## config.mk

```make
export PLATFORM = ihp-sg13g2
export DESIGN_NAME = regression_seq
export DESIGN_NICKNAME = d
export VERILOG_FILES = /design/src/rtl/pricing_pkg.sv /design/src/rtl/regression_seq_sq_unit.sv /design/src/rtl/regression_seq.sv
export SDC_FILE = /design/constraint.sdc
export NUM_CORES = 1
export LEC_CHECK = 0
export BUFFER_PORTS_ARGS = -buffer_cell sg13g2_buf_1
export CAP_MARGIN = 20
export CORE_ASPECT_RATIO = 0.8
export CORE_UTILIZATION = 55
export CTS_BUF_LIST = sg13g2_buf_16
export DETAILED_ROUTE_END_ITERATION = 16
export PLACE_DENSITY = 0.81
export SLEW_MARGIN = 20
export SYNTH_ARGS = -nofsm -noshare
export SYNTH_HDL_FRONTEND = slang
export SYNTH_HIERARCHICAL = 1
export SYNTH_SLANG_ARGS = --single-unit
```

## constraint.sdc

```tcl
create_clock -name clk -period 1.4 [get_ports clk]
set_clock_uncertainty 0.1 [all_clocks]
set_input_delay 0.07 -clock clk [delete_from_list [all_inputs] [get_ports clk]]
set_output_delay 0.07 -clock clk [all_outputs]
set_load 0.005 [all_outputs]
```

## src/rtl/pricing_pkg.sv

```systemverilog
// Shared pricing-datapath definitions: regression sequencer states and the
// sample/job widths that the XTX/XTY accumulators also use.
package pricing_pkg;

  localparam int REGSEQ_XW = 3;
  localparam int REGSEQ_YW = 3;
  localparam int JOB_LEN_W = 8;

  typedef enum logic [2:0] {
    RS_IDLE   = 3'd0,
    RS_CLEAR  = 3'd1,
    RS_STREAM = 3'd2,
    RS_DRAIN  = 3'd3,
    RS_DONE   = 3'd4
  } regseq_state_t;

endpackage

```

## src/rtl/regression_seq_sq_unit.sv

```systemverilog
// Combinational unsigned square, W bits in, 2*W bits out (never truncates).
module sq_unit #(
  parameter int W = 3
) (
  input  logic [W-1:0]   a,
  output logic [2*W-1:0] sq
);

  logic [2*W-1:0] a_ext;

  assign a_ext = {{W{1'b0}}, a};
  assign sq    = a_ext * a_ext;

endmodule

```

## src/rtl/regression_seq.sv

```systemverilog
// Least-squares accumulator sequencer: clear, stream samples, drain, pulse done.
// Optional stall timeout in STREAM is enabled by defining REGSEQ_TIMEOUT_EN.
module regression_seq
  import pricing_pkg::*;
#(
  parameter int XW          = REGSEQ_XW,
  parameter int YW          = REGSEQ_YW,
  parameter int ACC_LAT     = 2,
  parameter int TIMEOUT_CYC = 16
) (
  input  logic                 clk,
  input  logic                 rst_n,
  input  logic                 job_start,
  input  logic [JOB_LEN_W-1:0] job_len,
  input  logic                 smp_valid,
  output logic                 smp_ready,
  input  logic [XW-1:0]        smp_x,
  input  logic [YW-1:0]        smp_y,
  output logic                 acc_clr,
  output logic                 acc_start,
  output logic [XW-1:0]        acc_xi,
  output logic [2*XW-1:0]      acc_xi2,
  output logic [YW-1:0]        acc_yi,
  output logic                 busy,
  output logic                 done,
  output logic                 err
);

  localparam int DW = $clog2(ACC_LAT + 1);

  if (ACC_LAT < 1 || TIMEOUT_CYC < 1) begin : g_param_chk
    $error("regression_seq: ACC_LAT and TIMEOUT_CYC must be >= 1");
  end

  regseq_state_t        state;
  logic [JOB_LEN_W-1:0] len_q;
  logic [JOB_LEN_W-1:0] smp_cnt;
  logic [DW-1:0]        drain_cnt;
  logic                 xfer;
  logic                 timeout;
  logic [2*XW-1:0]      sq;

  assign smp_ready = (state == RS_STREAM);
  assign xfer      = smp_valid && smp_ready;
  assign acc_clr   = (state == RS_CLEAR);
  assign busy      = (state != RS_IDLE);
  assign done      = (state == RS_DONE);

  sq_unit #(.W(XW)) u_sq (
    .a  (smp_x),
    .sq (sq)
  );

`ifdef REGSEQ_TIMEOUT_EN
  localparam int SW = $clog2(TIMEOUT_CYC + 1);

  logic [SW-1:0] stall_cnt;

  // Fires on the TIMEOUT_CYC-th consecutive idle STREAM cycle.
  assign timeout = (state == RS_STREAM) && !smp_valid &&
                   (stall_cnt == SW'(TIMEOUT_CYC - 1));

  always_ff @(posedge clk or negedge rst_n) begin
    if (!rst_n)                              stall_cnt <= '0;
    else if (state != RS_STREAM || smp_valid) stall_cnt <= '0;
    else                                     stall_cnt <= stall_cnt + SW'(1);
  end
`else
  assign timeout = 1'b0;
`endif

  always_ff @(posedge clk or negedge rst_n) begin
    if (!rst_n) begin
      state     <= RS_IDLE;
      len_q     <= '0;
      smp_cnt   <= '0;
      drain_cnt <= '0;
      err       <= 1'b0;
    end else begin
      err <= 1'b0;
      case (state)
        RS_IDLE: begin
          if (job_start) begin
            if (job_len == '0) begin
              err <= 1'b1;
            end else begin
              len_q   <= job_len;
              smp_cnt <= '0;
              state   <= RS_CLEAR;
            end
          end
        end
        RS_CLEAR: state <= RS_STREAM;
        RS_STREAM: begin
          if (xfer) begin
            smp_cnt <= smp_cnt + JOB_LEN_W'(1);
            if (smp_cnt + JOB_LEN_W'(1) == len_q) begin
              drain_cnt <= '0;
              state     <= RS_DRAIN;
            end
          end else if (timeout) begin
            err   <= 1'b1;
            state <= RS_IDLE;
          end
        end
        // The final beat is registered, so drain spans that beat plus ACC_LAT.
        RS_DRAIN: begin
          if (drain_cnt == DW'(ACC_LAT)) state <= RS_DONE;
          else                           drain_cnt <= drain_cnt + DW'(1);
        end
        RS_DONE: state <= RS_IDLE;
        default: state <= RS_IDLE;
      endcase
    end
  end

  always_ff @(posedge clk or negedge rst_n) begin
    if (!rst_n) begin
      acc_start <= 1'b0;
      acc_xi    <= '0;
      acc_xi2   <= '0;
      acc_yi    <= '0;
    end else begin
      acc_start <= xfer;
      if (xfer) begin
        acc_xi  <= smp_x;
        acc_xi2 <= sq;
        acc_yi  <= smp_y;
      end
    end
  end

endmodule

```

== Yosys cells after proc, flatten, opt, wreduce, memory -nomap -nowiden ==
Index checks and enable logic that the tools add are counted.

* Word-level logic and storage cells: 52
* Flip-flop bits (word level): 35
* Output and inout bits: 18
* Bits of input ports: 18

* Add/sub/neg operators: 2
* Multipliers: 1
* Multiplexer cells: 17
* Equality and inequality tests: 12
* Reductions and logical operators: 10
* Bitwise gates (word level): 1

{| class="wikitable"
|+ Operators by type and width
! kind !! number
|-
| $mux W8 || 3
|-
| $pmux W8 S2 || 1
|-
| $mux W3 || 5
|-
| $pmux W3 S4 || 1
|-
| $add A8 B1 Y8 const B || 1
|-
| $eq A8 B8 Y1 || 1
|-
| $logic_not A8 Y1 || 1
|-
| $ne A2 B2 Y1 const B || 4
|-
| $reduce_and A4 Y1 || 2
|-
| $eq A3 B2 Y1 const B || 2
|-
| $mul A3 B3 Y6 || 1
|-
| $mux W2 || 3
|-
| $reduce_and A5 Y1 || 1
|-
| $ne A2 B1 Y1 const B || 2
|-
| $pmux W2 S2 || 1
|-
| $reduce_bool A2 Y1 || 2
|-
| $eq A3 B1 Y1 const B || 1
|-
| $eq A3 B3 Y1 const B || 1
|-
| $logic_not A3 Y1 || 1
|-
| $mux W1 || 3
|-
| $reduce_and A3 Y1 || 1
|-
| $reduce_bool A3 Y1 || 1
|-
| $add A2 B1 Y2 const B || 1
|-
| $eq A2 B2 Y1 const B || 1
|-
| 2 further kinds || 2
|}

== Longest topological paths before layout ==
Gate-level depths: netlist of run 1.

* Word-level depth: 5
* Depth in mapped cells: 7

== Hierarchy ==
The synthesis of run 1 kept the hierarchy.

{| class="wikitable"
|+ Modules (own cells, without submodules)
! module !! times used !! seq. area each (µm²) !! area an instance (µm²) !! cells each
|-
| regression_seq || 1 || 1714.6 || 3040.9 || 151
|-
| sq_unit || 1 || 0.0 || 76.2 || 8
|}

== Worst setup path before layout of run 1 ==
No wires, ideal clock.

* Path type: flip-flop to flip-flop
* Start point: register smp_cnt[0]
* End point: register state[0]
* Library setup time: 121 ps
* Data required time: 1179 ps
* Buffers on the path: 1
* Arrival: 996 ps
* Cell stages (with the launch flop): 7
* Slack: 182 ps
* Cell sequence: dfrbpq_1 buf_8 and4_2 and3_2 mux2_1 and4_1 or3_1

* Cells in the longest elaborated chain, start to end: 4

{| class="wikitable"
|+ RTL lines
! what !! RTL line !! RTL
|-
| start: declaration || regression_seq.sv:37 || <nowiki>logic [JOB_LEN_W-1:0] smp_cnt;</nowiki>
|-
| start signal: assignment || regression_seq.sv:96 || <nowiki>smp_cnt <= smp_cnt + JOB_LEN_W'(1);</nowiki>
|-
| $add A8 B1 Y8 || regression_seq.sv:97 || <nowiki>if (smp_cnt + JOB_LEN_W'(1) == len_q) begin</nowiki>
|-
| $eq A8 B8 Y1 || regression_seq.sv:97 ||
|-
| $ne A2 B1 Y1 (no source line) || -- ||
|-
| $reduce_and A5 Y1 (no source line) || -- ||
|-
| end signal: assignment || regression_seq.sv:99 || <nowiki>state <= RS_DRAIN;</nowiki>
|-
| end signal: assignment || regression_seq.sv:103 || <nowiki>state <= RS_IDLE;</nowiki>
|-
| end signal: assignment || regression_seq.sv:108 || <nowiki>if (drain_cnt == DW'(ACC_LAT)) state <= RS_DONE;</nowiki>
|-
| end: declaration || regression_seq.sv:35 || <nowiki>regseq_state_t state;</nowiki>
|}

Every way passes these cells.
A chain may end at the register's enable or synchronous reset.

== Worst setup path in the final report of run 1 ==
* Start point: register smp_cnt[1]
* End point: register state[0]

Same word-level chain as after synthesis.

==> results.toml, run 1 <==
[sta]
setup_viol = 0
relSlewSlack_pct = 89.58
min_period_ns = 1.288
fin_setup_tns_ns = 0
hold_violations = 0
rsz0062_at_grt = "false"
drv_slew = 0
drv_fanout = 0
fmax_mhz = 776.2
worst_pin_slew_ns = 0.2614
fin_crit_sh_pct = 92.02

[die]
die_area_sq_um = 12200
taps = 0
io_pins = 36
core_region_area_sq_um = 5367
fp.dieW_microns = 119.2
rows = 17
start_util_pct = 58.08
die_y_microns = 102.3

[grt]
grt_pass1_vias = 1424
gr-usage-metal2_pct = 17.42
grt_use_metal3_pct = 9.837
busiest_layer = "Metal2"
grt.total_usage_pct = 6.602
grt_max_degree = 9
grt_overflow = 0
antenna_found_initial = 0
grt_pass1_wl_microns = 8690
grt_util_metal4_pct = 0

[cts]
cts_tree = "done"
htreeDepth = 3
path_clk_slew_ns = 0.02
clock_latency_ns = 0.16
clock-sinks = 35
cts_buffer_depth = 2
root_buffer = "buf_16"
cts_buffers = 9

[critical_path]
required_ns = 1.34
r2r-start = "smp_cnt[1]"
critical_path_class = "register to register"
startpoint = "smp_cnt[1]"
worstSetupStartpointType = "register"
worstPathArrival_ns = 1.23
crit_family = "simple AND/OR/NAND/NOR gates"
rr_worst_depth = 5
crit_path_top_delay_cell = "dfrbpq_1"
slowest_delay_ns = 0.25
worst-path-buf-inv = 0
cp_cell_sequence = "and4_2 > and3_2 > mux2_1 > and4_1 > or3_1"
critPathCaptureType = "register"
path_depth = 5
crit_fanout = 7

[route]
metal2_length_microns = 3032
wire_per_inst_microns = 25.60
drtIter0Drc = 123
finalWirelength_microns = 5504
metal4_wirelength_microns = 195
remaining_drc_errors = 0
ant_nets = 0
via_count = 1372
metal3_length_microns = 2257
via_per_inst = 6.381
drtPass1Iterations = 4

[yosys]
synth_cell_types = 31
ys_seq_area_share_pct = 55.01
syn_area_sq_um = 3117
synthCells = 159
ys_ff_latch = 35
syn_nets = 177
avgSynthCellArea_sq_um = 19.60
yosys_warnings = 4

[final_layout]
fillCellCount = 225
final_area_sq_um = 3876
syn_to_final_growth_pct = 24.33
drive_above_1_share_pct = 7.907
n_antenna_cell = 0
finalNonFillerCells = 215
multiInputGateArea_sq_um = 1292
final_common_cell = "buf_1"
seqCellArea_sq_um = 1715
finalNetCount = 230
mostFrequentLayoutCells = "buf_1 (44), dfrbpq_1 (35), mux2_1 (22)"

[power_and_ir_drop]
p_seq_share_pct = 48.9
power_density_nw_per_um2 = 1097
switching_share_pct = 21.58
leakage_nw = 125.6
ir_worst_vdd_mv = 8.703
power_frac_clock_pct = 30.2
p_int_mw = 3.332
p_sw_mw = 0.9172
power_frac_comb_pct = 21.0

[worst_hold_path]
worstHoldPathCells = 2
hp-class = "input port to register"
worstHoldStart = "job_len[6]"

[placed_design]
place_hpwl_microns = 4194
gp_congestion = 0.5056
port-buffer-count = 35
dpl.cell_count = 198
dpl-instance-area_sq_um = 3389

[flow_run]
maxCapViolCount = 0

[run_status]
status = "finished clean"
-- timing repair --
item,CTS,global route
hold buffers,3,0
endpoints found under the setup margin,0,1
gates resized for setup,0,1
endpoints found under the hold margin,3,0
setup buffers,0,0
-- synthesized netlist by cell type, drive strengths merged --
cell type	count	share of area [%]
a21o	4	1.6
a21oi	6	1.9
a221oi	2	0.93
and2	6	1.7
and3	2	0.81
and4	2	0.99
buf	7	2.3
dfrbpq	35	55
inv	6	1.0
mux2	23	13
nand2	11	2.6
nand2b	6	1.7
nand3	3	0.87
nand3b	1	0.41
nand4	2	0.70
nor2	7	1.6
nor2b	7	2.2
nor3	3	0.87
nor4	2	0.70
o21ai	13	3.8
or3	2	0.81
tielo	1	0.23
xnor2	6	2.8
xor2	2	0.93
-- kinds of logic after synthesis --
family	Yosys count	share of synthesized area, %
multiplexers	23	13.45
other	1	0.2328
AND/OR/NAND/NOR	54	16.01
buffers and inverters	13	3.318
XOR/XNOR	8	3.725
flip-flops	35	55.01
AO/OA/AOI/OAI	25	8.265
-- worst register-to-register path: cells and delay by family, from the launching register on --
kind / cells / stage delay (ns)
mux: 1 / 0.17
flops: 1 / 0.25
simple gates: 4 / 0.66
-- final cells by class --
cell class | count | share of cell area, %
inverters | 6 | 0.8895
clock buffers | 9 | 10.53
tie cells | 1 | 0.1873
flip-flops and latches | 35 | 44.24
repair buffers | 49 | 10.11
multi-input cells | 110 | 33.33
clock inverters | 5 | 0.7022
-- path summary, 6_finish.rpt --
kind,endpoint,slack (ns)
max,state[0],0.11
min,len_q[6],0.01
max reg2reg,state[0],0.11
min reg2reg,state[1],0.20
max in group asynchronous,len_q[2],0.69
min in group asynchronous,acc_xi2[2],0.09
-- per-layer routing --
metal | vias up | part of all wire (%)
Metal1 | 689 | -
Metal2 | 640 | 55
Metal4 | 3 | 3.5
Metal5 | - | 0.33
Metal3 | 40 | 41
-- power by group through the flow --
stage	clock, mW	sequential, mW	combinational, mW
final	1.28	2.08	0.892
after global placement	0	2.07	0.850
after detailed placement	0	2.08	0.882
after floorplan	0	2.03	0.648
after global routing	1.34	2.11	0.982
after CTS	1.29	2.08	0.894
-- registers in the layout, indices dropped and copies added, names as in the netlist --
register and cells:
state 3, acc_start 1, acc_xi2 6, acc_xi 3, err 1, len_q 8
smp_cnt 8, acc_yi 3, drain_cnt 2
-- per-stage QoR --
stage / utilization (%) / hold WS (ns) / setup WS [ns] / total power, mW
2_1_floorplan: - / 0.06701 / 0.1821 / 2.683
3_3_place_gp: 63.15 / 0.1585 / 0.1630 / 2.918
3_5_place_dp: 63.15 / 0.1646 / 0.1222 / 2.966
4_1_cts: 72.18 / 0.004587 / 0.08641 / 4.269
5_1_grt: 72.21 / 0.01147 / 0.03313 / 4.433
6_report: 72.21 / 0.01445 / 0.1117 / 4.250
Note: power is estimated with default switching activity, not from simulation.
==> run 2: changes to the inputs <==
CORE_MARGIN = 20   (was default)
==> run 2 against run 1 <==
Critical path type unchanged. Register-to-register slack worse by 0.04 ns. Die area grew 9.3%. Worst setup slack worse by 0.041 ns. Via count down 3.3%. Largest cell class unchanged. Largest power group unchanged.
==> results.toml, run 2 (same netlist as run 1, synthesis figures left out) <==
[run_status]
status = "finished clean"

[sta]
hold_violations = 0
fmax_mhz = 752.4
relSlewSlack_pct = 88.93
setup_viol = 0
min_period_ns = 1.329
rsz0062_at_grt = "false"
drv_slew = 0
drv_fanout = 0
worst_pin_slew_ns = 0.2776
fin_crit_sh_pct = 94.94
fin_setup_tns_ns = 0

[cts]
clock-sinks = 35
cts_tree = "done"
htreeDepth = 3
clock_latency_ns = 0.16
root_buffer = "buf_16"
cts_buffer_depth = 2
path_clk_slew_ns = 0.02
cts_buffers = 9

[power_and_ir_drop]
power_density_nw_per_um2 = 1103
ir_worst_vdd_mv = 6.772
switching_share_pct = 22.15
power_frac_comb_pct = 21.4
p_int_mw = 3.343
leakage_nw = 124.9
power_frac_clock_pct = 30.1
p_sw_mw = 0.9512
p_seq_share_pct = 48.5

[route]
finalWirelength_microns = 5757
drtIter0Drc = 58
drtPass1Iterations = 4
remaining_drc_errors = 0
dr.max_layer_used = "Metal4"
via_per_inst = 6.144
ant_nets = 0
metal3_length_microns = 2266
metal2_length_microns = 3343
via_count = 1327
metal4_wirelength_microns = 147
wire_per_inst_microns = 26.65

[final_layout]
finalNetCount = 231
finalNonFillerCells = 216
fillCellCount = 238
n_antenna_cell = 0
drive_above_1_share_pct = 10.19
final_common_cell = "buf_1"
syn_to_final_growth_pct = 24.91
multiInputGateArea_sq_um = 1295
seqCellArea_sq_um = 1716
final_area_sq_um = 3894
reg_top3 = "len_q x8, smp_cnt x8, acc_xi2 x6"
mostFrequentLayoutCells = "buf_1 (41), dfrbpq_1 (34), mux2_1 (22)"

[critical_path]
worstSetupStartpointType = "register"
critical_path_class = "register to register"
r2r-start = "smp_cnt[2]"
reg2reg_slack_ns = 0.07
worstPathArrival_ns = 1.26
reg2reg_to = "drain_cnt[0]"
rr_worst_depth = 5
critPathCaptureType = "register"
crit_fanout = 4
required_ns = 1.33

[placed_design]
dpl-instance-area_sq_um = 3393
place_hpwl_microns = 4553
port-buffer-count = 35
dpl.cell_count = 198
gp_congestion = 0.5102

[grt]
grt_pass1_vias = 1366
grt_overflow = 0
grt_max_degree = 9
grt.total_usage_pct = 6.352
antenna_found_initial = 0
grt_pass1_wl_microns = 9050

[die]
fp.dieW_microns = 124.2
io_pins = 36
rows = 17
core_region_area_sq_um = 5398
start_util_pct = 57.75
die_y_microns = 107.3
taps = 0
die_area_sq_um = 13330

[worst_hold_path]
hold_end = "len_q[6]"
worstHoldPathCells = 2
worstHoldStart = "job_len[6]"
hp-class = "input port to register"

[flow_run]
maxCapViolCount = 0
[run 2: changes by cell type in the layout (fill, tap and decap cells not counted), sizes merged]
cell  delta
buf      +1
[run 2: what timing repair did]
item	CTS	global route
endpoints found under the hold margin	3	0
resized for setup	0	4
hold buffers	3	0
setup buffers	0	1
setup endpoints to repair	0	10
[run 2: worst max path at each step]
stage | startpoint | end | slack, ns | depth (start not counted)
global placement | smp_cnt[0] | drain_cnt[0] | 0.14 | 6
detailed placement | smp_cnt[0] | drain_cnt[0] | 0.03 | 6
CTS | smp_cnt[0] | drain_cnt[0] | 0.03 | 6
global route | state[0] | drain_cnt[0] | 0.006 | 6
floorplan | smp_cnt[0] | state[0] | 0.18 | 6
finish | smp_cnt[2] | drain_cnt[0] | 0.07 | 5
[run 2: power by group through the flow]
stage          Clock, mW  Combinational (mW)  Sequential, mW
4_1_cts             1.30               0.925            2.08
3_3_place_gp           0               0.859            2.07
5_1_grt             1.34                1.02            2.12
3_5_place_dp           0               0.916            2.09
6_report            1.29               0.921            2.08
2_1_floorplan          0               0.648            2.03
[run 2: stage by stage]
stage	util (%)	hold WS, ns	power, mW	setup WS [ns]
2_1_floorplan	-	0.06701	2.683	0.1821
3_3_place_gp	62.86	0.1582	2.926	0.1429
3_5_place_dp	62.86	0.1600	3.005	0.03444
4_1_cts	71.83	0.006975	4.306	0.02686
5_1_grt	72.13	0.01118	4.479	0.005724
6_report	72.13	0.01750	4.295	0.07085
[run 2: routing by layer]
layer / vias up / GRT usage, %
Metal5: - / 0
Metal2: 605 / 17.63
Metal3: 33 / 9.144
Metal1: 689 / -
Metal4: 0 / 0
[run 2: critical path, stage by stage, from the launching register on]
cell and delay [ns]:
dfrbpq_1 0.22, nand3_1 0.17, or3_1 0.18, a221oi_1 0.20
and4_1 0.24, o21ai_1 0.09
[run 2: area by class of cell]
cell class | count | share of cell area [%]
flip-flops and latches | 35 | 44.08
multi-input cells | 110 | 33.27
clock buffers | 9 | 10.48
repair buffers | 50 | 10.44
inverters | 6 | 0.8388
clock inverters | 5 | 0.6990
tie cells | 1 | 0.1864
